The PDK used here is ASAP7 with modified .lib files: the timing, capacitance and power values were changed, while the .lef, .gds and wire RC files are unchanged. All results below are for the modified .lib, and differ from what the original PDK gives.

### src/rtl/instruction_fetch.sv
// instruction_fetch: fetch stage driving a 1-cycle synchronous instruction memory with a valid/ready handoff to decode
module instruction_fetch #(
  parameter int                    ADDR_BITS  = 10,
  parameter int                    DATA_BITS  = 32,
  parameter logic [ADDR_BITS-1:0]  RESET_PC   = '0,
  parameter logic [DATA_BITS-1:0]  HALT_INSTR = {DATA_BITS{1'b1}},
  parameter int                    CNT_BITS   = 16
) (
  input  logic                 clk,
  input  logic                 rst_n,
  input  logic                 fetch_en,
  output logic [ADDR_BITS-1:0] imem_addr,
  input  logic [DATA_BITS-1:0] imem_data,
  input  logic                 redirect_valid,
  input  logic [ADDR_BITS-1:0] redirect_pc,
  output logic                 if_valid,
  output logic [DATA_BITS-1:0] if_instr,
  output logic [ADDR_BITS-1:0] if_pc,
  input  logic                 id_ready,
  output logic                 halted,
  output logic [CNT_BITS-1:0]  fetch_cnt,
  output logic [CNT_BITS-1:0]  stall_cnt
);
  typedef enum logic [1:0] {BOOT, RUN, HALT} state_t;
  state_t               state_q, state_d;
  logic [ADDR_BITS-1:0] pc_q, pc_inc;
  logic                 accept, advance, stall;
  // a redirect discards whatever pair is currently on offer
  assign accept   = if_valid && id_ready && !redirect_valid;
  assign advance  = accept && fetch_en;
  assign stall    = if_valid && !id_ready && !redirect_valid;
  assign pc_inc   = pc_q + 1'b1;
  assign if_valid = state_q == RUN;
  assign halted   = state_q == HALT;
  assign if_pc    = pc_q;
  assign if_instr = imem_data;
  // memory address: redirect beats advance beats re-read of the held word
  assign imem_addr = !rst_n ? RESET_PC : redirect_valid ? redirect_pc : advance ? pc_inc : pc_q;
  // next state: any redirect resumes streaming, an accepted HALT word stops it
  always_comb begin
    state_d = redirect_valid ? RUN :
              (state_q == BOOT && fetch_en) ? RUN :
              (accept && if_instr == HALT_INSTR) ? HALT : state_q;
  end
  // state and PC register track the address handed to memory every edge
  always_ff @(posedge clk or negedge rst_n) begin
    if (!rst_n) begin
      state_q <= BOOT;
      pc_q    <= RESET_PC;
    end else begin
      state_q <= state_d;
      pc_q    <= imem_addr;
    end
  end
  // saturating performance counters, cleared only by reset
  always_ff @(posedge clk or negedge rst_n) begin
    if (!rst_n) begin
      fetch_cnt <= '0;
      stall_cnt <= '0;
    end else begin
      if (accept && !(&fetch_cnt)) fetch_cnt <= fetch_cnt + 1'b1;
      if (stall && !(&stall_cnt)) stall_cnt <= stall_cnt + 1'b1;
    end
  end
endmodule
### config.mk
export PLATFORM = asap7
export DESIGN_NAME = instruction_fetch
export DESIGN_NICKNAME = d
export VERILOG_FILES = /design/src/rtl/instruction_fetch.sv
export SDC_FILE = /design/constraint.sdc
export NUM_CORES = 1
export LEC_CHECK = 0
export BUFFER_PORTS_ARGS = -buffer_cell BUFx2_ASAP7_75t_R
export CAP_MARGIN = 20
export CORE_AREA = 1.2 1.2 11.1 11.3
export CORNER = WC
export DETAILED_ROUTE_END_ITERATION = 7
export DIE_AREA = 0 0 12.3 12.5
export HOLD_SLACK_MARGIN = 2.0
export PLACE_DENSITY = 0.68
export SYNTH_ARGS = -nofsm -noshare
export SYNTH_HDL_FRONTEND = slang
export SYNTH_SLANG_ARGS = --single-unit
export WC_NLDM_LIB_FILES = /design/modified/asap7sc7p5t_AO_RVT_SS_nldm_211120.lib /design/modified/asap7sc7p5t_INVBUF_RVT_SS_nldm_220122.lib /design/modified/asap7sc7p5t_OA_RVT_SS_nldm_211120.lib /design/modified/asap7sc7p5t_SIMPLE_RVT_SS_nldm_211120.lib /design/modified/asap7sc7p5t_SEQ_RVT_SS_nldm_220123.lib
### constraint.sdc
# times in ps, capacitances in fF
create_clock -name clk -period 830 [get_ports clk]
set_input_delay 0 -clock clk [delete_from_list [all_inputs] [get_ports clk]]
set_output_delay 0 -clock clk [all_outputs]
set_load 2 [all_outputs]
### asap7_excerpts/config.mk
# Excerpt of asap7/config.mk
# The design's config.mk overrides what is set with ?=.
export DONT_USE_CELLS          = *x1p*_ASAP7* *xp*_ASAP7*
export DONT_USE_CELLS          += SDF* ICG*
export IO_PLACER_H             ?= M4
export IO_PLACER_V             ?= M5
export MIN_ROUTING_LAYER       ?= M2
export MIN_CLK_ROUTING_LAYER   ?= M4
export MAX_ROUTING_LAYER       ?= M7
### asap7_excerpts/tech.lef
# Excerpt of asap7/lef/asap7_tech_1x_201209.lef
LAYER M2
  TYPE ROUTING ;
  DIRECTION HORIZONTAL ;
  WIDTH 0.018 ;
  PITCH 0.045 0.036 ;
END M2
LAYER M3
  TYPE ROUTING ;
  DIRECTION VERTICAL ;
  PITCH 0.036 ;
  WIDTH 0.018 ;
END M3
LAYER M4
  TYPE ROUTING ;
  DIRECTION HORIZONTAL ;
  PITCH 0.048 ;
  WIDTH 0.024 ;
END M4
LAYER M5
  TYPE ROUTING ;
  DIRECTION VERTICAL ;
  PITCH 0.048 ;
  WIDTH 0.024 ;
END M5
LAYER M6
  TYPE ROUTING ;
  DIRECTION HORIZONTAL ;
  PITCH 0.064 ;
  WIDTH 0.032 ;
END M6
LAYER M7
  TYPE ROUTING ;
  DIRECTION VERTICAL ;
  PITCH 0.064 ;
  WIDTH 0.032 ;
  TYPE ROUTING ;
  DIRECTION VERTICAL ;
END M7
# Excerpt of asap7/lef/asap7sc7p5t_28_R_1x_220121a.lef
SITE asap7sc7p5t
  CLASS CORE ;
  SIZE 0.054 BY 0.270 ;
END asap7sc7p5t
### asap7_excerpts/setRC.tcl
# Excerpt of asap7/setRC.tcl
# Resistance in kohm and capacitance in fF, per um of wire. Final timing uses extracted values instead.
set_layer_rc -layer M2 -resistance 4.62311E-02 -capacitance 1.84542E-01
set_layer_rc -layer M3 -resistance 3.63251E-02 -capacitance 1.53955E-01
set_layer_rc -layer M4 -resistance 2.03083E-02 -capacitance 1.89434E-01
set_layer_rc -layer M5 -resistance 1.93005E-02 -capacitance 1.71593E-01
set_layer_rc -layer M6 -resistance 1.18619E-02 -capacitance 1.76146E-01
set_layer_rc -layer M7 -resistance 1.25311E-02 -capacitance 1.47030E-01
set_wire_rc -signal -resistance 3.23151E-02 -capacitance 1.73323E-01
set_wire_rc -clock -resistance 5.13971E-02 -capacitance 1.44549E-01
### asap7_excerpts/modified/cells.lib
/* modified .lib (not the original values) */
/* An excerpt, not the whole library; the values are the modified ones that the flow read. It holds,
   for a selection of cell families, the type with the most instances after synthesis of the first
   run. Some cells of the worst setup path after synthesis of the first run are included. Delay
   tables are given for some arcs of that path, cut to the rows and columns near its slews and
   loads. Of an arc's conditions, only those that set its delay on the path are kept. Further tables
   are examples, with their first few index points only. All files have the units and conditions of
   the first. Other cells, attributes and tables are omitted. */
/* /design/modified/asap7sc7p5t_AO_RVT_SS_nldm_211120.lib (modified) */
library (asap7sc7p5t_AO_RVT_SS_nldm_211120) {
  delay_model : table_lookup;
  capacitive_load_unit (1,ff);
  leakage_power_unit : "1pW";
  time_unit : "1ps";
  voltage_unit : "1V";
  nom_voltage : 0.63;
  lu_table_template (delay_template_7x7_x1) {
    variable_1 : input_net_transition;
    variable_2 : total_output_net_capacitance;
  }
  cell (AO21x1_ASAP7_75t_R) {
    area : 0.08748;
    leakage_power () {
      value : 702.051;
    }
    pin (Y) {
      direction : output;
      function : "(A1 * A2) + (B)";
      timing () {
        related_pin : "A1";
        timing_sense : positive_unate;
        timing_type : combinational;
        cell_rise (delay_template_7x7_x1) {
          index_1 ("5, 10, 20");
          index_2 ("0.72, 1.44");
          values ( \
            "19.1337, 23.2052", \
            "20.1128, 24.1868", \
            "22.0066, 26.054" \
          );
        }
      }
    }
    pin (A1) {
      direction : input;
      capacitance : 0.493926;
    }
    pin (A2) {
      direction : input;
      capacitance : 0.507122;
    }
    pin (B) {
      direction : input;
      capacitance : 0.507975;
    }
  }
}
/* /design/modified/asap7sc7p5t_INVBUF_RVT_SS_nldm_220122.lib (modified) */
library (asap7sc7p5t_INVBUF_RVT_SS_nldm_211120) {
  lu_table_template (delay_template_7x7_x1) {
    variable_1 : input_net_transition;
    variable_2 : total_output_net_capacitance;
  }
  power_lut_template (power_template_7x7_x1) {
    variable_1 : input_transition_time;
    variable_2 : total_output_net_capacitance;
  }
  cell (BUFx2_ASAP7_75t_R) {
    area : 0.0729;
    leakage_power () {
      value : 1225.84;
    }
    pin (Y) {
      direction : output;
      function : "A";
      timing () {
        related_pin : "A";
        timing_sense : positive_unate;
        timing_type : combinational;
        cell_rise (delay_template_7x7_x1) {
          index_1 ("5, 10");
          index_2 ("1.44, 2.88, 5.76");
          values ( \
            "15.1324, 18.417, 24.4065", \
            "16.3086, 19.6079, 25.5358" \
          );
        }
      }
      internal_power () {
        related_pin : "A";
        rise_power (power_template_7x7_x1) {
          index_1 ("5, 10, 20");
          index_2 ("1.44, 2.88, 5.76");
          values ( \
            "0.217725, 0.227642, 0.235403", \
            "0.214715, 0.2243, 0.232143", \
            "0.208093, 0.216215, 0.224495" \
          );
        }
      }
    }
    pin (A) {
      direction : input;
      capacitance : 0.57741;
    }
  }
  cell (INVx1_ASAP7_75t_R) {
    area : 0.04374;
    leakage_power () {
      value : 509.154;
    }
    pin (Y) {
      direction : output;
      function : "!A";
      timing () {
        related_pin : "A";
        timing_sense : negative_unate;
        timing_type : combinational;
        cell_rise (delay_template_7x7_x1) {
          index_1 ("5, 10, 20");
          index_2 ("0.72, 1.44");
          values ( \
            "8.34627, 12.2836", \
            "9.83262, 13.7971", \
            "12.7764, 16.8242" \
          );
        }
      }
    }
    pin (A) {
      direction : input;
      capacitance : 0.711882;
    }
  }
}
/* /design/modified/asap7sc7p5t_OA_RVT_SS_nldm_211120.lib (modified) */
library (asap7sc7p5t_OA_RVT_SS_nldm_211120) {
  lu_table_template (delay_template_7x7_x1) {
    variable_1 : input_net_transition;
    variable_2 : total_output_net_capacitance;
  }
  cell (OA21x2_ASAP7_75t_R) {
    area : 0.10206;
    leakage_power () {
      value : 948.358;
    }
    pin (Y) {
      direction : output;
      function : "(A1 * B) + (A2 * B)";
      timing () {
        related_pin : "A1";
        timing_sense : positive_unate;
        timing_type : combinational;
        cell_rise (delay_template_7x7_x1) {
          index_1 ("5, 10");
          index_2 ("1.44, 2.88, 5.76");
          values ( \
            "17.2125, 20.5197, 26.2922", \
            "18.0852, 21.397, 27.1713" \
          );
        }
      }
    }
    pin (A1) {
      direction : input;
      capacitance : 0.518135;
    }
    pin (A2) {
      direction : input;
      capacitance : 0.548353;
    }
    pin (B) {
      direction : input;
      capacitance : 0.536924;
    }
  }
}
/* /design/modified/asap7sc7p5t_SIMPLE_RVT_SS_nldm_211120.lib (modified) */
library (asap7sc7p5t_SIMPLE_RVT_SS_nldm_211120) {
  lu_table_template (delay_template_7x7_x1) {
    variable_1 : input_net_transition;
    variable_2 : total_output_net_capacitance;
  }
  power_lut_template (power_template_7x7_x1) {
    variable_1 : input_transition_time;
    variable_2 : total_output_net_capacitance;
  }
  cell (AND2x2_ASAP7_75t_R) {
    area : 0.08748;
    leakage_power () {
      value : 1580.92;
    }
    pin (Y) {
      direction : output;
      function : "(A * B)";
      timing () {
        related_pin : "A";
        timing_sense : positive_unate;
        timing_type : combinational;
        cell_rise (delay_template_7x7_x1) {
          index_1 ("5, 10, 20");
          index_2 ("1.44, 2.88");
          values ( \
            "15.5824, 18.7068", \
            "16.3676, 19.4905", \
            "17.8102, 20.9233" \
          );
        }
      }
    }
    pin (A) {
      direction : input;
      capacitance : 0.528045;
    }
    pin (B) {
      direction : input;
      capacitance : 0.578658;
    }
  }
  cell (NAND2x1_ASAP7_75t_R) {
    area : 0.08748;
    leakage_power () {
      value : 367.164;
    }
    pin (Y) {
      direction : output;
      function : "(!A) + (!B)";
      timing () {
        related_pin : "A";
        timing_sense : negative_unate;
        timing_type : combinational;
        cell_rise (delay_template_7x7_x1) {
          index_1 ("5, 10");
          index_2 ("0.72, 1.44");
          values ( \
            "10.1145, 13.3216", \
            "11.2254, 14.4601" \
          );
        }
      }
    }
    pin (A) {
      direction : input;
      capacitance : 1.12838;
    }
    pin (B) {
      direction : input;
      capacitance : 1.12782;
    }
  }
  cell (NOR2x1_ASAP7_75t_R) {
    area : 0.08748;
    leakage_power () {
      value : 635.689;
    }
    pin (Y) {
      direction : output;
      function : "(!A * !B)";
      timing () {
        related_pin : "A";
        timing_sense : negative_unate;
        timing_type : combinational;
        cell_rise (delay_template_7x7_x1) {
          index_1 ("5, 10");
          index_2 ("0.72, 1.44, 2.88");
          values ( \
            "12.9686, 17.2932, 25.848", \
            "14.4864, 18.8431, 27.433" \
          );
        }
      }
    }
    pin (A) {
      direction : input;
      capacitance : 1.10944;
    }
    pin (B) {
      direction : input;
      capacitance : 1.12767;
    }
  }
  cell (OR3x1_ASAP7_75t_R) {
    area : 0.08748;
    leakage_power () {
      value : 468.679;
    }
    pin (Y) {
      direction : output;
      function : "(A) + (B) + (C)";
      timing () {
        related_pin : "C";
        timing_sense : positive_unate;
        timing_type : combinational;
        cell_fall (delay_template_7x7_x1) {
          index_1 ("20, 40");
          index_2 ("1.44, 2.88");
          values ( \
            "32.1227, 37.7203", \
            "34.3951, 39.9736" \
          );
        }
      }
    }
    pin (A) {
      direction : input;
      capacitance : 0.713933;
    }
    pin (B) {
      direction : input;
      capacitance : 0.664174;
    }
    pin (C) {
      direction : input;
      capacitance : 0.664851;
    }
  }
  cell (OR4x1_ASAP7_75t_R) {
    area : 0.10206;
    pin (Y) {
      direction : output;
      function : "(A) + (B) + (C) + (D)";
      timing () {
        related_pin : "D";
        timing_sense : positive_unate;
        timing_type : combinational;
        cell_fall (delay_template_7x7_x1) {
          index_1 ("20, 40");
          index_2 ("0.72, 1.44, 2.88");
          values ( \
            "37.0171, 40.9342, 47.1932", \
            "38.9929, 42.9146, 49.1687" \
          );
        }
      }
    }
    pin (A) {
      direction : input;
      capacitance : 0.720184;
    }
    pin (B) {
      direction : input;
      capacitance : 0.662844;
    }
    pin (C) {
      direction : input;
      capacitance : 0.657609;
    }
    pin (D) {
      direction : input;
      capacitance : 0.68243;
    }
  }
  cell (OR5x1_ASAP7_75t_R) {
    area : 0.11664;
    pin (Y) {
      direction : output;
      function : "(A) + (B) + (C) + (D) + (E)";
      timing () {
        related_pin : "E";
        timing_sense : positive_unate;
        timing_type : combinational;
        cell_fall (delay_template_7x7_x1) {
          index_1 ("10, 20, 40, 80");
          index_2 ("2.88, 5.76");
          values ( \
            "55.8588, 67.0474", \
            "57.022, 68.226", \
            "58.9497, 70.14", \
            "62.1135, 73.3249" \
          );
        }
      }
    }
    pin (A) {
      direction : input;
      capacitance : 0.627975;
    }
    pin (B) {
      direction : input;
      capacitance : 0.565161;
    }
    pin (C) {
      direction : input;
      capacitance : 0.563152;
    }
    pin (D) {
      direction : input;
      capacitance : 0.564816;
    }
    pin (E) {
      direction : input;
      capacitance : 0.613171;
    }
  }
  cell (TIEHIx1_ASAP7_75t_R) {
    area : 0.04374;
    leakage_power () {
      value : 0.56426;
    }
    pin (H) {
      direction : output;
      function : "1";
    }
  }
  cell (XNOR2x1_ASAP7_75t_R) {
    area : 0.17496;
    pin (Y) {
      direction : output;
      function : "(A * B) + (!A * !B)";
      timing () {
        related_pin : "B";
        timing_sense : negative_unate;
        timing_type : combinational;
        when : "!A";
        cell_rise (delay_template_7x7_x1) {
          index_1 ("10, 20, 40");
          index_2 ("0.72, 1.44, 2.88");
          values ( \
            "8.67499, 11.2258, 16.2457", \
            "10.0514, 12.6024, 17.6206", \
            "12.2478, 15.1882, 20.3299" \
          );
        }
      }
    }
    pin (A) {
      direction : input;
      capacitance : 1.36524;
    }
    pin (B) {
      direction : input;
      capacitance : 1.37388;
    }
  }
  cell (XNOR2x2_ASAP7_75t_R) {
    area : 0.16038;
    leakage_power () {
      value : 1607.18;
    }
    pin (Y) {
      direction : output;
      function : "(A * B) + (!A * !B)";
      internal_power () {
        related_pin : "B";
        when : "!A";
        rise_power (power_template_7x7_x1) {
          index_1 ("5, 10, 20");
          index_2 ("1.44, 2.88");
          values ( \
            "0.557927, 0.565887", \
            "0.552821, 0.560614", \
            "0.547785, 0.555623" \
          );
        }
      }
    }
    pin (A) {
      direction : input;
      capacitance : 0.884147;
    }
    pin (B) {
      direction : input;
      capacitance : 0.841615;
    }
  }
}
/* /design/modified/asap7sc7p5t_SEQ_RVT_SS_nldm_220123.lib (modified) */
library (asap7sc7p5t_SEQ_RVT_SS_nldm_220123) {
  lu_table_template (delay_template_7x7) {
    variable_1 : input_net_transition;
    variable_2 : total_output_net_capacitance;
  }
  power_lut_template (passive_power_template_7x1) {
    variable_1 : input_transition_time;
  }
  cell (DFFASRHQNx1_ASAP7_75t_R) {
    area : 0.37908;
    leakage_power () {
      value : 1842.02;
    }
    pin (QN) {
      direction : output;
      function : "IQN";
      timing () {
        related_pin : "CLK";
        timing_sense : non_unate;
        timing_type : rising_edge;
        cell_fall (delay_template_7x7) {
          index_1 ("5, 10, 20");
          index_2 ("2.88, 5.76");
          values ( \
            "57.1417, 68.4442", \
            "58.1625, 69.4573", \
            "60.1882, 71.4879" \
          );
        }
      }
    }
    pin (CLK) {
      direction : input;
      capacitance : 0.403603;
      internal_power () {
        when : "(!D * !RESETN * !SETN * !QN)";
        rise_power (passive_power_template_7x1) {
          index_1 ("5, 10");
          values ( \
            "0.267458, 0.265477" \
          );
        }
      }
    }
    pin (D) {
      direction : input;
      capacitance : 0.490864;
    }
    pin (RESETN) {
      direction : input;
      capacitance : 0.654743;
    }
    pin (SETN) {
      direction : input;
      capacitance : 0.954561;
    }
    ff (IQN,IQNN) {
      clear : "!SETN";
      clocked_on : "CLK";
      next_state : "!D";
      preset : "!RESETN";
    }
  }
}
Results with the modified .lib:
=== Use of the excerpt's cells after synthesis of the first run ===
{| class="wikitable"
|+ Cells by type
! library cell !! number !! area of all instances (µm²)
|-
| INVx1 || 50 || 2.187
|-
| DFFASRHQNx1 || 44 || 16.680
|-
| BUFx2 || 39 || 2.843
|-
| XNOR2x2 || 18 || 2.887
|-
| OR3x1 || 15 || 1.312
|-
| AND2x2 || 13 || 1.137
|-
| OR4x1 || 11 || 1.123
|-
| NOR2x1 || 10 || 0.875
|-
| NAND2x1 || 9 || 0.787
|-
| OA21x2 || 7 || 0.714
|-
| OR5x1 || 6 || 0.700
|-
| AO21x1 || 5 || 0.437
|-
| XNOR2x1 || 4 || 0.700
|-
| TIEHIx1 || 1 || 0.044
|-
| types not in the excerpt (13) || 51 || 5.745
|-
| total || 283 || 38.170
|}

=== Worst setup path after synthesis of the first run, arc by arc ===
No wires, ideal clock.

* Kind: reg2reg
* Launch clock arrival: 0.0 ps

{| class="wikitable"
|+ Arcs
! library cell !! pins !! transitions !! slew at the input (ps) !! fanout !! load capacitance (fF) !! cell delay (ps)
|-
| DFFASRHQNx1 || CLK->QN || rise->fall || 0.0 || 5 || 3.95 || 60.3
|-
| OR3x1 || C->Y || fall->fall || 38.6 || 4 || 2.59 || 38.7
|-
| OR5x1 || E->Y || fall->fall || 23.0 || 3 || 2.92 || 57.5
|-
| OR4x2 || D->Y || fall->fall || 30.5 || 8 || 5.96 || 58.6
|-
| OR4x1 || D->Y || fall->fall || 32.1 || 1 || 1.37 || 41.8
|-
| XNOR2x1 || B->Y || fall->rise || 18.2 || 1 || 0.49 || 9.0
|}

* Arrival time: 265.8 ps
* Required time: 811.3 ps
* Slack: 545.4 ps

Results with the modified .lib:
==> impl_summary.txt, run 1 <==
----------------------------------------------------
[Outcome]
  Status ... complete, no violations

[Finish]
  Post-route core utilization ... 53.7%
  Multi-input gate area in the final layout ... 16.4 sq um
  Layout-stage area growth over the synthesis result ... 34.5%
  Finished layout cell area ... 51.3 sq um
  Antenna fix cells ... 0
  Fraction of final layout cells sized beyond drive strength 1 ... 46.9%
  Count of filler cells inserted in the layout ... 548
  Post-layout nets ... 496
  Combined flip-flop and latch cell area ... 16.7 sq um

[STA]
  Transition time at the pin with the least slew margin ... 204 ps
  Clock skew after layout ... 6.57 ps
  Unrepaired setup endpoints after global routing ... false
  Shortest clock period the worst path allows after layout ... 313 ps
  Final max-slew violation count ... 0
  Final hold viol count ... 0
  Highest attainable clock frequency ... 3.20 GHz
  Setup violators final ... 0
  Setup_tns ... 0 ps
  Period utilization ... 37.7%
  Smallest setup slack after layout ... 517 ps
  Relative slew slack ... 36.1%

[Worst setup path]
  Critical path buffer and inverter count ... 2
  Arrival time at the worst endpoint ... 313 ps
  Dominant delay contributor by cell family on the critical path ... simple AND/OR/NAND/NOR gates
  Setup Crit Path Kind ... flop to output pin
  Critical Path, Cell by Cell ... INVx1 -> AND5x1 -> AND5x1 -> XNOR2x2 -> AO22x1 -> BUFx2
  Setup crit end kind ... output pin
  Critical Path Start Type ... flop
  Crit path max fanout ... 6
  Master of the slowest instance on the critical path ... DFFASRHQNx1
  Most frequent cell on the critical path ... AND5x1
  Slowest Stage Delay on Critical Path ... 65 ps
  Critical path required time ... 830 ps

[Die]
  Horizontal extent of the die ... 12.3 microns
  Number of placement rows ... 36
  Chip height ... 12.5 microns
  Area of the placeable core ... 95.5 sq um
  Die Outline Area ... 154 sq um
  Number of ports placed on the die boundary ... 133
  Effective utilization at floorplan ... 40.0%

[Power and ir drop]
  Sw Ratio ... 30.7%
  Net switching power of the design ... 0.0581 mW
  Worst vdd rail ir drop ... 0.00131 V
  Combinational group share of total power ... 39.6%
  Reported leakage power ... 285 nW
  Internal cell power ... 0.131 mW
  Part of the power in the clock network ... 16.5%
  Reg power frac ... 43.9%
  Power density of the placed cells ... 3690 mW/mm^2

[Logic synthesis]
  Top post-synthesis cells by area ... DFFASRHQNx1 (44%), XNOR2x2 (7.6%), BUFx2 (7.4%)
  Commonest cells post-synth ... INVx1 (50), DFFASRHQNx1 (44), BUFx2 (39), XNOR2x2 (18), OR3x1 (15)
  Number of warnings printed during yosys synthesis ... 1
  Flops & latches, synth ... 44
  Area of the mapped netlist ... 38.2 sq um
  Syn Inst Count ... 283
  Fraction of the yosys area taken by sequential cells ... 43.7%
  Most common flop cell mapped by yosys ... DFFASRHQNx1
  Mean area per synthesized cell ... 0.135 sq um
  Number of distinct library cell variants in the gate-level netlist after synthesis ... 27
  Most numerous cell in the Yosys netlist ... INVx1
  Fraction of post-synthesis cell area in the top cell type by area ... 43.7%
  Async set or reset register ratio after synthesis ... 100%
  Cell taking the most area after synthesis ... DFFASRHQNx1

[Detailed routing]
  Sum of routed wire length over all layers ... 905 microns
  Post-detailed-route count of antenna-violating nets ... 0
  DRC marker count from the first detailed-route iteration ... 60
  Drt first pass iters ... 4
  Via density ... 5.97
  Total via count in the routed design ... 3118
  Mean routed wirelength per cell ... 1.73 microns
  Number of remaining DRC errors ... 0

[Clock tree]
  Post-CTS clock slew at the launch and capture registers of the worst setup and hold paths ... 35 ps
  TritonCTS clock tree ... done
  H-Tree Depth ... 2
  Count of clock tree sinks ... 44
  Root cell of the clock tree ... BUFx2
  Clock latency reported for the late side of the worst-skew pair ... 51 ps
  CTS max path bufs ... 2
  Post-CTS setup-driven buffer insertion count ... 0
  TritonCTS buffer count ... 5

[Global routing]
  Wire length of the first global-routing pass ... 1.44 mm
  Number of global-route vias before repair ... 3197
  All-layer global routing usage ... 7.20%
  Leftover overflow at the end of global routing ... 0
  Pin count of the biggest net entering global routing ... 54

[Run]
  Number of maximum-capacitance violations ... 0

[Place]
  Post-placement worst setup slack ... 537 ps
  GP Congestion ... 0.561
  IO Port Bufs ... 132
  Detailed-placement wirelength estimate ... 735 microns
  Cell Area, Placed ... 48.9 sq um

[Min path]
  Hold crit path type ... input pin to flop

----------------------------------------------------
==> layout make-up <==
type | count | share of cell area [%]
Sequential cell | 44 | 32.5
Multi-Input combinational cell | 149 | 32.0
Clock inverter | 2 | 0.199
Timing Repair Buffer | 155 | 22.0
Clock buffer | 6 | 1.22
Tap cell | 72 | 4.09
Inverter | 50 | 4.26
Tie cell | 44 | 3.75
==> sequential cells by signal, summed over array words and instances, names as in the netlist <==
register / flops
if_pc: 10
stall_cnt: 16
fetch_cnt: 16
state_q: 2
==> per-stage QoR <==
step                std cells  hold WS, ps  total power [mW]
detailed placement        491         29.7             0.158
global route              522         3.10             0.196
global placement          491         30.2             0.157
floorplan                 326        -15.5             0.131
finish                    522         4.98             0.189
CTS                       522         3.65             0.191
==> path summary, 6_finish.rpt <==
path | startpoint | end | slack [ps] | cells past startpoint
worst max-delay path | state_q[0] | imem_addr[6] | 517 | 6
worst min-delay path | redirect_pc[8] | if_pc[8] | 5 | 4
worst max register to register | stall_cnt[0] | stall_cnt[14] | 533 | 5
worst min register to register | stall_cnt[15] | stall_cnt[15] | 46 | 1
max in group asynchronous | rst_n | stall_cnt[4] | 778 | 2
min in group asynchronous | rst_n | if_pc[2] | 9 | 2
==> power by group through the flow <==
stage	clock network [mW]	logic [mW]	registers [mW]
global placement	0	0.0729	0.0842
global route	0.0332	0.0782	0.0841
finish	0.0312	0.0751	0.0831
floorplan	0	0.0478	0.0828
CTS	0.0319	0.0756	0.0831
detailed placement	0	0.0735	0.0846
==> routing by layer <==
| metal | track usage (%) | routed length (microns) |
|---|---|---|
| M4 | 4.20 | 113 |
| M7 | 0 | 0 |
| M5 | 3.28 | 64 |
| M2 | 13.1 | 298 |
| M3 | 14.8 | 428 |
| M6 | 0 | 0 |
==> what timing repair did <==
action,4_1_cts,5_1_grt
hold buffers,23,0
resized for setup,0,0
hold endpoints to repair,42,0
==> logic make-up (layout without fill, tap and decap cells) <==
group	count (synthesis)	count (layout)	share of synthesized area, %
AO/OA/AOI/OAI	31	31	9.09
XOR/XNOR	22	22	9.40
buffers and inverters	89	213	13.2
flip-flops	44	44	43.7
other	1	44	0.115
AND/OR/NAND/NOR	96	96	24.5
==> layout by cell type, fill, tap and decap left out, drive strengths merged, types with 3 or more instances in the layout <==
cell,n
OR2,7
AND4,9
OAI21,6
OR4,13
AOI21,4
OA21,7
AND3,5
AND2,13
XNOR2,22
OR5,6
INV,52
OR3,15
NAND2,9
TIEHI,44
DFFASRHQN,44
AO22,3
NOR2,10
BUF,161
AO21,5
AND5,7
==> tightest hold or removal path: cells and delay by family <==
kind	cells	cell delay, ps
buffers and inverters	2	30
AND/OR/NAND/NOR	1	14
AO/OA/AOI/OAI	1	24
No activity file was read; power rests on OpenSTA's default activity.
==> run 2: changes to the inputs <==
Settings changed: PLACE_DENSITY 0.68 to 0.7.
Clock period 830 ps to 260 ps, I/O delays scaled along.
Results with the modified .lib:
==> run 2 against run 1 <==
The flow now finishes with violations (setup timing). Global-route usage rose by 0.46 points. Sequential share of layout area fell by 2.7 points. Clock-buffer cell count rose by 1. Non-clock buffer count rose by 53. Utilization rose by 5.0 points. Worst hold slack improved by 2.3 ps. Clock power rose to 2.9 times the previous value. Combinational power rose to 4.1 times the previous value. Cell area rose by 9.2%. First-iteration DRC count rose by 45%. Critical path type unchanged.
==> impl_summary.txt, run 2 (same netlist as run 1, synthesis figures left out) <==
----------------------------------------------------
[Worst setup path]
  Critical Path Start Type ... flop (unchanged)
  Setup crit end kind ... output pin (unchanged)
  Critical path required time ... 260 ps (was 830 ps)
  Setup Crit Path Kind ... flop to output pin (unchanged)
  Arrival time at the worst endpoint ... 286 ps (was 313 ps)
  Crit path max fanout ... 2 (was 6)
  Setup slack, reg-to-reg ... -20 ps (was 533 ps)

[Min path]
  Hold crit path type ... input pin to flop (unchanged)

[Detailed routing]
  DRC marker count from the first detailed-route iteration ... 87 (was 60)
  Wire length on M2 ... 328 microns (was 298 microns)
  Via density ... 5.86 (was 5.97)
  Total via count in the routed design ... 3369 (was 3118)
  Drt first pass iters ... 4 (unchanged)
  Highest layer used for signal routing ... M5 (unchanged)
  M3 wirelength from detailed routing ... 472 microns (was 428 microns)
  Sum of routed wire length over all layers ... 971 microns (was 905 microns)
  Number of remaining DRC errors ... 0 (unchanged)
  Post-detailed-route count of antenna-violating nets ... 0 (unchanged)
  Mean routed wirelength per cell ... 1.69 microns (was 1.73 microns)
  M4 wire len ... 114 microns (was 113 microns)

[Clock tree]
  TritonCTS clock tree ... done (unchanged)
  Root cell of the clock tree ... BUFx2 (unchanged)
  CTS max path bufs ... 2 (unchanged)
  Clock latency reported for the late side of the worst-skew pair ... 50 ps (was 51 ps)
  TritonCTS buffer count ... 5 (unchanged)
  H-Tree Depth ... 2 (unchanged)
  Count of clock tree sinks ... 44 (unchanged)
  Post-CTS clock slew at the launch and capture registers of the worst setup and hold paths ... 35 ps (about the same)

[Finish]
  Most frequent standard cell in the layout excluding fill and tap cells ... BUFx2 (unchanged)
  Antenna fix cells ... 0 (unchanged)
  Commonest cells after routing, fill and taps aside ... BUFx2 (193), INVx1 (48), DFFASRHQNx1 (44), TIEHIx1 (44), XNOR2x2 (18) (was BUFx2 (160), INVx1 (51), DFFASRHQNx1 (44), TIEHIx1 (44), XNOR2x2 (18))
  Fraction of final layout cells sized beyond drive strength 1 ... 54.1% (was 46.9%)
  Count of placed standard cells in the final layout, fillers left out ... 575 (was 522)
  Post-route core utilization ... 58.7% (was 53.7%)
  Post-layout nets ... 549 (was 496)
  Layout-stage area growth over the synthesis result ... 46.9% (was 34.5%)

[Outcome]
  Status ... complete, but fails checks (was complete, no violations)
  Violated checks ... setup timing

[Global routing]
  Number of global-route vias before repair ... 3358 (was 3197)
  All-layer global routing usage ... 7.66% (was 7.20%)
  Wire length of the first global-routing pass ... 1.53 mm (was 1.44 mm)
  Leftover overflow at the end of global routing ... 0 (unchanged)
  Pin count of the biggest net entering global routing ... 32 (was 54)

[Power and ir drop]
  Reported leakage power ... 355 nW (was 285 nW)
  Worst vdd rail ir drop ... 0.00571 V (was 0.00131 V)
  Design Power ... 0.644 mW (was 0.189 mW)
  Power density of the placed cells ... 11500 mW/mm^2 (was 3690 mW/mm^2)

[STA]
  Setup violators final ... 15 (was 0)
  Final hold viol count ... 0 (unchanged)
  Highest attainable clock frequency ... 3.50 GHz
  Period utilization ... 110%
  Relative slew slack ... 62.2% (was 36.1%)
  Transition time at the pin with the least slew margin ... 121 ps (was 204 ps)
  Smallest setup slack after layout ... -25.9 ps (was 517 ps)
  Final max-slew violation count ... 0 (unchanged)
  Unrepaired setup endpoints after global routing ... true (was false)
  Shortest clock period the worst path allows after layout ... 286 ps
  Setup_tns ... -208 ps (was 0 ps)
  Clock skew after layout ... 6.31 ps (was 6.57 ps)

[Die]
  Effective utilization at floorplan ... 40.0% (unchanged)
  Number of ports placed on the die boundary ... 133 (unchanged)
  Area of the placeable core ... 95.5 sq um (unchanged)
  Number of placement rows ... 36 (unchanged)
  Chip height ... 12.5 microns (unchanged)
  Die Outline Area ... 154 sq um (unchanged)
  Horizontal extent of the die ... 12.3 microns (unchanged)

[Place]
  GP Congestion ... 0.545 (was 0.561)
  Detailed-placement wirelength estimate ... 776 microns (was 735 microns)
  IO Port Bufs ... 132 (unchanged)
  Number of cells after detailed placement ... 520 (was 491)

[Run]
  Number of maximum-capacitance violations ... 0 (unchanged)

----------------------------------------------------
run 2: worst max-delay path, cell delays in order, from the launching register on:
cell and delay (ps):
DFFASRHQNx1 55, BUFx3 20, OR5x1 43, OR5x1 51
XNOR2x2 22, OA211x2 29, BUFx6f 16
run 2: power by group:
part           internal [mW]  switching [mW]
logic                  0.185           0.123
registers              0.222          0.0239
clock network         0.0427          0.0480
total                  0.449           0.194
run 2: final timing paths:
path | from | to | depth (start not counted)
max in group asynchronous | rst_n | fetch_cnt[11] | 4
min | redirect_pc[6] | if_pc[6] | 4
min in group asynchronous | rst_n | stall_cnt[4] | 4
max reg2reg | state_q[0] | stall_cnt[14] | 7
max | state_q[0] | imem_addr[7] | 6
min reg2reg | stall_cnt[15] | stall_cnt[15] | 1
run 2: repair_timing:
item | 4_1_cts | 5_1_grt
gates resized for setup | 11 | 18
hold buffers | 25 | 1
endpoints found under the setup margin | 16 | 18
endpoints found under the hold margin | 26 | 1
pin swaps | 11 | 18
setup buffers | 14 | 7
run 2: routing by layer:
layer | track usage [%] | up-vias
M1 | - | 1294
M2 | 14.7 | 1769
M3 | 15.8 | 236
M4 | 4.04 | 70
M5 | 2.90 | 0
M6 | 0 | 0
M7 | 0 | -
run 2: layout make-up:
| type | instances | area [sq um] |
|---|---|---|
| Timing Repair Buffer | 208 | 15.7 |
| Tie cell | 44 | 1.92 |
| Fill cell | 532 | 39.5 |
| Inverter | 50 | 2.22 |
| Sequential cell | 44 | 16.7 |
| Clock inverter | 1 | 0.0583 |
| Clock buffer | 7 | 0.583 |
| Tap cell | 72 | 2.10 |
| Multi-Input combinational cell | 149 | 16.8 |
run 2: through the flow:
stage,setup WS (ps),area [sq um],hold WS [ps]
3_5_place_dp,-10.0,51.0,22.4
2_1_floorplan,-22.4,40.1,-15.5
5_1_grt,-36.3,56.1,2.76
6_report,-25.9,56.1,7.28
4_1_cts,-28.9,55.0,2.73
3_3_place_gp,-6.87,51.0,22.0
==> run 3: changes to the inputs <==
Settings changed: REMOVE_ABC_BUFFERS set to 1.
Results with the modified .lib:
==> run 3 against run 2 <==
The flow still finishes with violations (setup timing). Routed wire length fell by 0.10%. Global-route usage rose by 0.12 points. Maximum frequency rose by 3.4%. Utilization fell by 0.95 points. Worst hold slack got worse by 2.7 ps. Total power fell by 2.5%. Die area did not move. Register-to-register slack improved by 23 ps. Sequential cell count did not move. Critical endpoint unchanged. Largest cell class unchanged. Largest power group unchanged.
==> impl_summary.txt, run 3 (same netlist as run 1, synthesis figures left out) <==
----------------------------------------------------
[Power and ir drop]
  Internal cell power ... 0.437 mW (was 0.449 mW)
  Reported leakage power ... 337 nW (was 355 nW)
  Net switching power of the design ... 0.190 mW (was 0.194 mW)
  Power density of the placed cells ... 11400 mW/mm^2 (was 11500 mW/mm^2)
  Reg power frac ... 39.4% (was 38.2%)
  Worst vdd rail ir drop ... 0.00380 V (was 0.00571 V)
  Combinational group share of total power ... 47.7% (about the same)
  Sw Ratio ... 30.3% (was 30.2%)
  Part of the power in the clock network ... 12.8% (was 14.1%)

[Worst setup path]
  Critical path required time ... 260 ps (about the same)
  Arrival time at the worst endpoint ... 276 ps (was 286 ps)
  Worst Reg-to-Reg Cells ... 5 (was 7)
  Setup Crit Path Kind ... flop to output pin (unchanged)
  Setup slack, reg-to-reg ... 2 ps (was -20 ps)
  Critical Path Start Type ... flop (unchanged)
  Setup crit end kind ... output pin (unchanged)
  Crit path max fanout ... 3 (was 2)

[Clock tree]
  H-Tree Depth ... 2 (unchanged)
  Count of clock tree sinks ... 44 (unchanged)
  Clock latency reported for the late side of the worst-skew pair ... 49 ps (was 50 ps)
  CTS max path bufs ... 2 (unchanged)
  TritonCTS buffer count ... 5 (unchanged)
  Post-CTS clock slew at the launch and capture registers of the worst setup and hold paths ... 37 ps (was 35 ps)
  TritonCTS clock tree ... done (unchanged)
  Root cell of the clock tree ... BUFx2 (unchanged)

[Die]
  Number of placement rows ... 36 (unchanged)
  Chip height ... 12.5 microns (unchanged)
  Number of ports placed on the die boundary ... 133 (unchanged)
  Area of the placeable core ... 95.5 sq um (unchanged)
  Horizontal extent of the die ... 12.3 microns (unchanged)
  Die Outline Area ... 154 sq um (unchanged)
  Effective utilization at floorplan ... 40.0% (unchanged)

[Detailed routing]
  Sum of routed wire length over all layers ... 970 microns (was 971 microns)
  M3 wirelength from detailed routing ... 440 microns (was 472 microns)
  M4 wire len ... 135 microns (was 114 microns)
  DRC marker count from the first detailed-route iteration ... 47 (was 87)
  Drt first pass iters ... 4 (unchanged)
  Via density ... 5.76 (was 5.86)
  Number of remaining DRC errors ... 0 (unchanged)
  Wire length on M2 ... 353 microns (was 328 microns)
  Total via count in the routed design ... 3275 (was 3369)
  Mean routed wirelength per cell ... 1.70 microns (was 1.69 microns)
  Post-detailed-route count of antenna-violating nets ... 0 (unchanged)

[Outcome]
  Violated checks ... setup timing (unchanged)
  Status ... complete, but fails checks (unchanged)

[Global routing]
  All-layer global routing usage ... 7.78% (was 7.66%)
  Number of global-route vias before repair ... 3317 (was 3358)
  Leftover overflow at the end of global routing ... 0 (unchanged)
  Pin count of the biggest net entering global routing ... 22 (was 32)
  Wire length of the first global-routing pass ... 1.56 mm (was 1.53 mm)

[Run]
  Number of maximum-capacitance violations ... 0 (unchanged)

[Finish]
  Count of placed standard cells in the final layout, fillers left out ... 569 (was 575)
  Fraction of final layout cells sized beyond drive strength 1 ... 53.5% (was 54.1%)
  Antenna fix cells ... 0 (unchanged)
  Most frequent standard cell in the layout excluding fill and tap cells ... BUFx2 (unchanged)
  Layout-stage area growth over the synthesis result ... 44.5% (was 46.9%)
  Count of filler cells inserted in the layout ... 506 (was 532)
  Post-layout nets ... 543 (was 549)
  Commonest cells after routing, fill and taps aside ... BUFx2 (199), INVx1 (48), DFFASRHQNx1 (44), TIEHIx1 (44), XNOR2x2 (18) (was BUFx2 (193), INVx1 (48), DFFASRHQNx1 (44), TIEHIx1 (44), XNOR2x2 (18))

[STA]
  Final hold viol count ... 0 (unchanged)
  Highest attainable clock frequency ... 3.62 GHz (was 3.50 GHz)
  Clock skew after layout ... 5.38 ps (was 6.31 ps)
  Relative slew slack ... 74.4% (was 62.2%)
  Transition time at the pin with the least slew margin ... 82.0 ps (was 121 ps)
  Period utilization ... 106% (was 110%)
  Final max-slew violation count ... 0 (unchanged)
  Smallest setup slack after layout ... -16.5 ps (was -25.9 ps)
  Shortest clock period the worst path allows after layout ... 276 ps (was 286 ps)
  Setup violators final ... 5 (was 15)
  Setup_tns ... -62.0 ps (was -208 ps)
  Unrepaired setup endpoints after global routing ... true (unchanged)

[Min path]
  Hold crit path type ... input pin to asynchronous set/reset pin (was input pin to flop)

[Place]
  IO Port Bufs ... 132 (unchanged)
  Detailed-placement wirelength estimate ... 793 microns (was 776 microns)
  GP Congestion ... 0.548 (was 0.545)
  Number of cells after detailed placement ... 523 (was 520)

----------------------------------------------------
run 3: changes by cell type in the layout (fill, tap and decap cells not counted), sizes merged:
cell / change
BUF: -6
run 3: stage by stage:
| stage | total power [mW] | cell area [sq um] | setup slack [ps] | hold slack [ps] | utilization [%] |
|---|---|---|---|---|---|
| 3_3_place_gp | 0.537 | 51.3 | -8.34 | 9.42 | 53.7 |
| 2_1_floorplan | 0.401 | 37.2 | -24.6 | -15.5 | - |
| 5_1_grt | 0.649 | 55.2 | -24.2 | 2.61 | 57.8 |
| 6_report | 0.628 | 55.2 | -16.5 | 4.63 | 57.8 |
| 4_1_cts | 0.628 | 54.7 | -19.9 | 2.05 | 57.2 |
| 3_5_place_dp | 0.539 | 51.3 | -10.1 | 9.82 | 53.7 |
run 3: layer usage:
layer	GRT usage (%)	vias to the layer above	share of wire [%]
M1	-	1282	-
M2	15.8	1702	36
M3	15.5	249	45
M4	4.46	42	14
M5	2.32	0	4.1
M6	0	0	0
M7	0	-	0
run 3: power by group through the flow:
stage | clock, mW | combinational (mW) | sequential, mW
3_3_place_gp | 0 | 0.285 | 0.252
4_1_cts | 0.0820 | 0.299 | 0.248
5_1_grt | 0.0866 | 0.313 | 0.250
3_5_place_dp | 0 | 0.287 | 0.252
2_1_floorplan | 0 | 0.137 | 0.264
6_report | 0.0805 | 0.300 | 0.247
run 3: final timing paths:
path	start	to
setup / recovery	state_q[0]	imem_addr[7]
hold / removal	rst_n	if_pc[4]
setup reg to reg	stall_cnt[0]	stall_cnt[14]
hold reg to reg	stall_cnt[15]	stall_cnt[15]
max in group asynchronous	rst_n	state_q[1]
min in group clk	imem_data[28]	state_q[1]
run 3: worst max-delay path: stages (launching register included):
cell,delay (ps)
DFFASRHQNx1,62
OR5x1,47
OR5x1,52
XNOR2x2,22
OA211x2,29
BUFx6f,16
run 3: repair_timing:
action                                  CTS  global route
endpoints found under the setup margin   17            17
pin swaps                                11            11
resized for setup                        12             7
hold buffers                             19             1
cloned                                    0             0
hold endpoints to repair                 13             1
setup buffers                            15             3
run 3: final cells by class:
| type | count | area (sq um) | share of cell area, % |
|---|---|---|---|
| inverter | 50 | 2.23 | 4.04 |
| clock buffer | 7 | 0.510 | 0.925 |
| timing repair buffer | 202 | 15.0 | 27.2 |
| clock inverter | 1 | 0.0437 | 0.0793 |
| sequential | 44 | 16.7 | 30.2 |
| multi-input combinational | 149 | 16.7 | 30.3 |
| tie | 44 | 1.92 | 3.49 |
| tap | 72 | 2.10 | 3.81 |
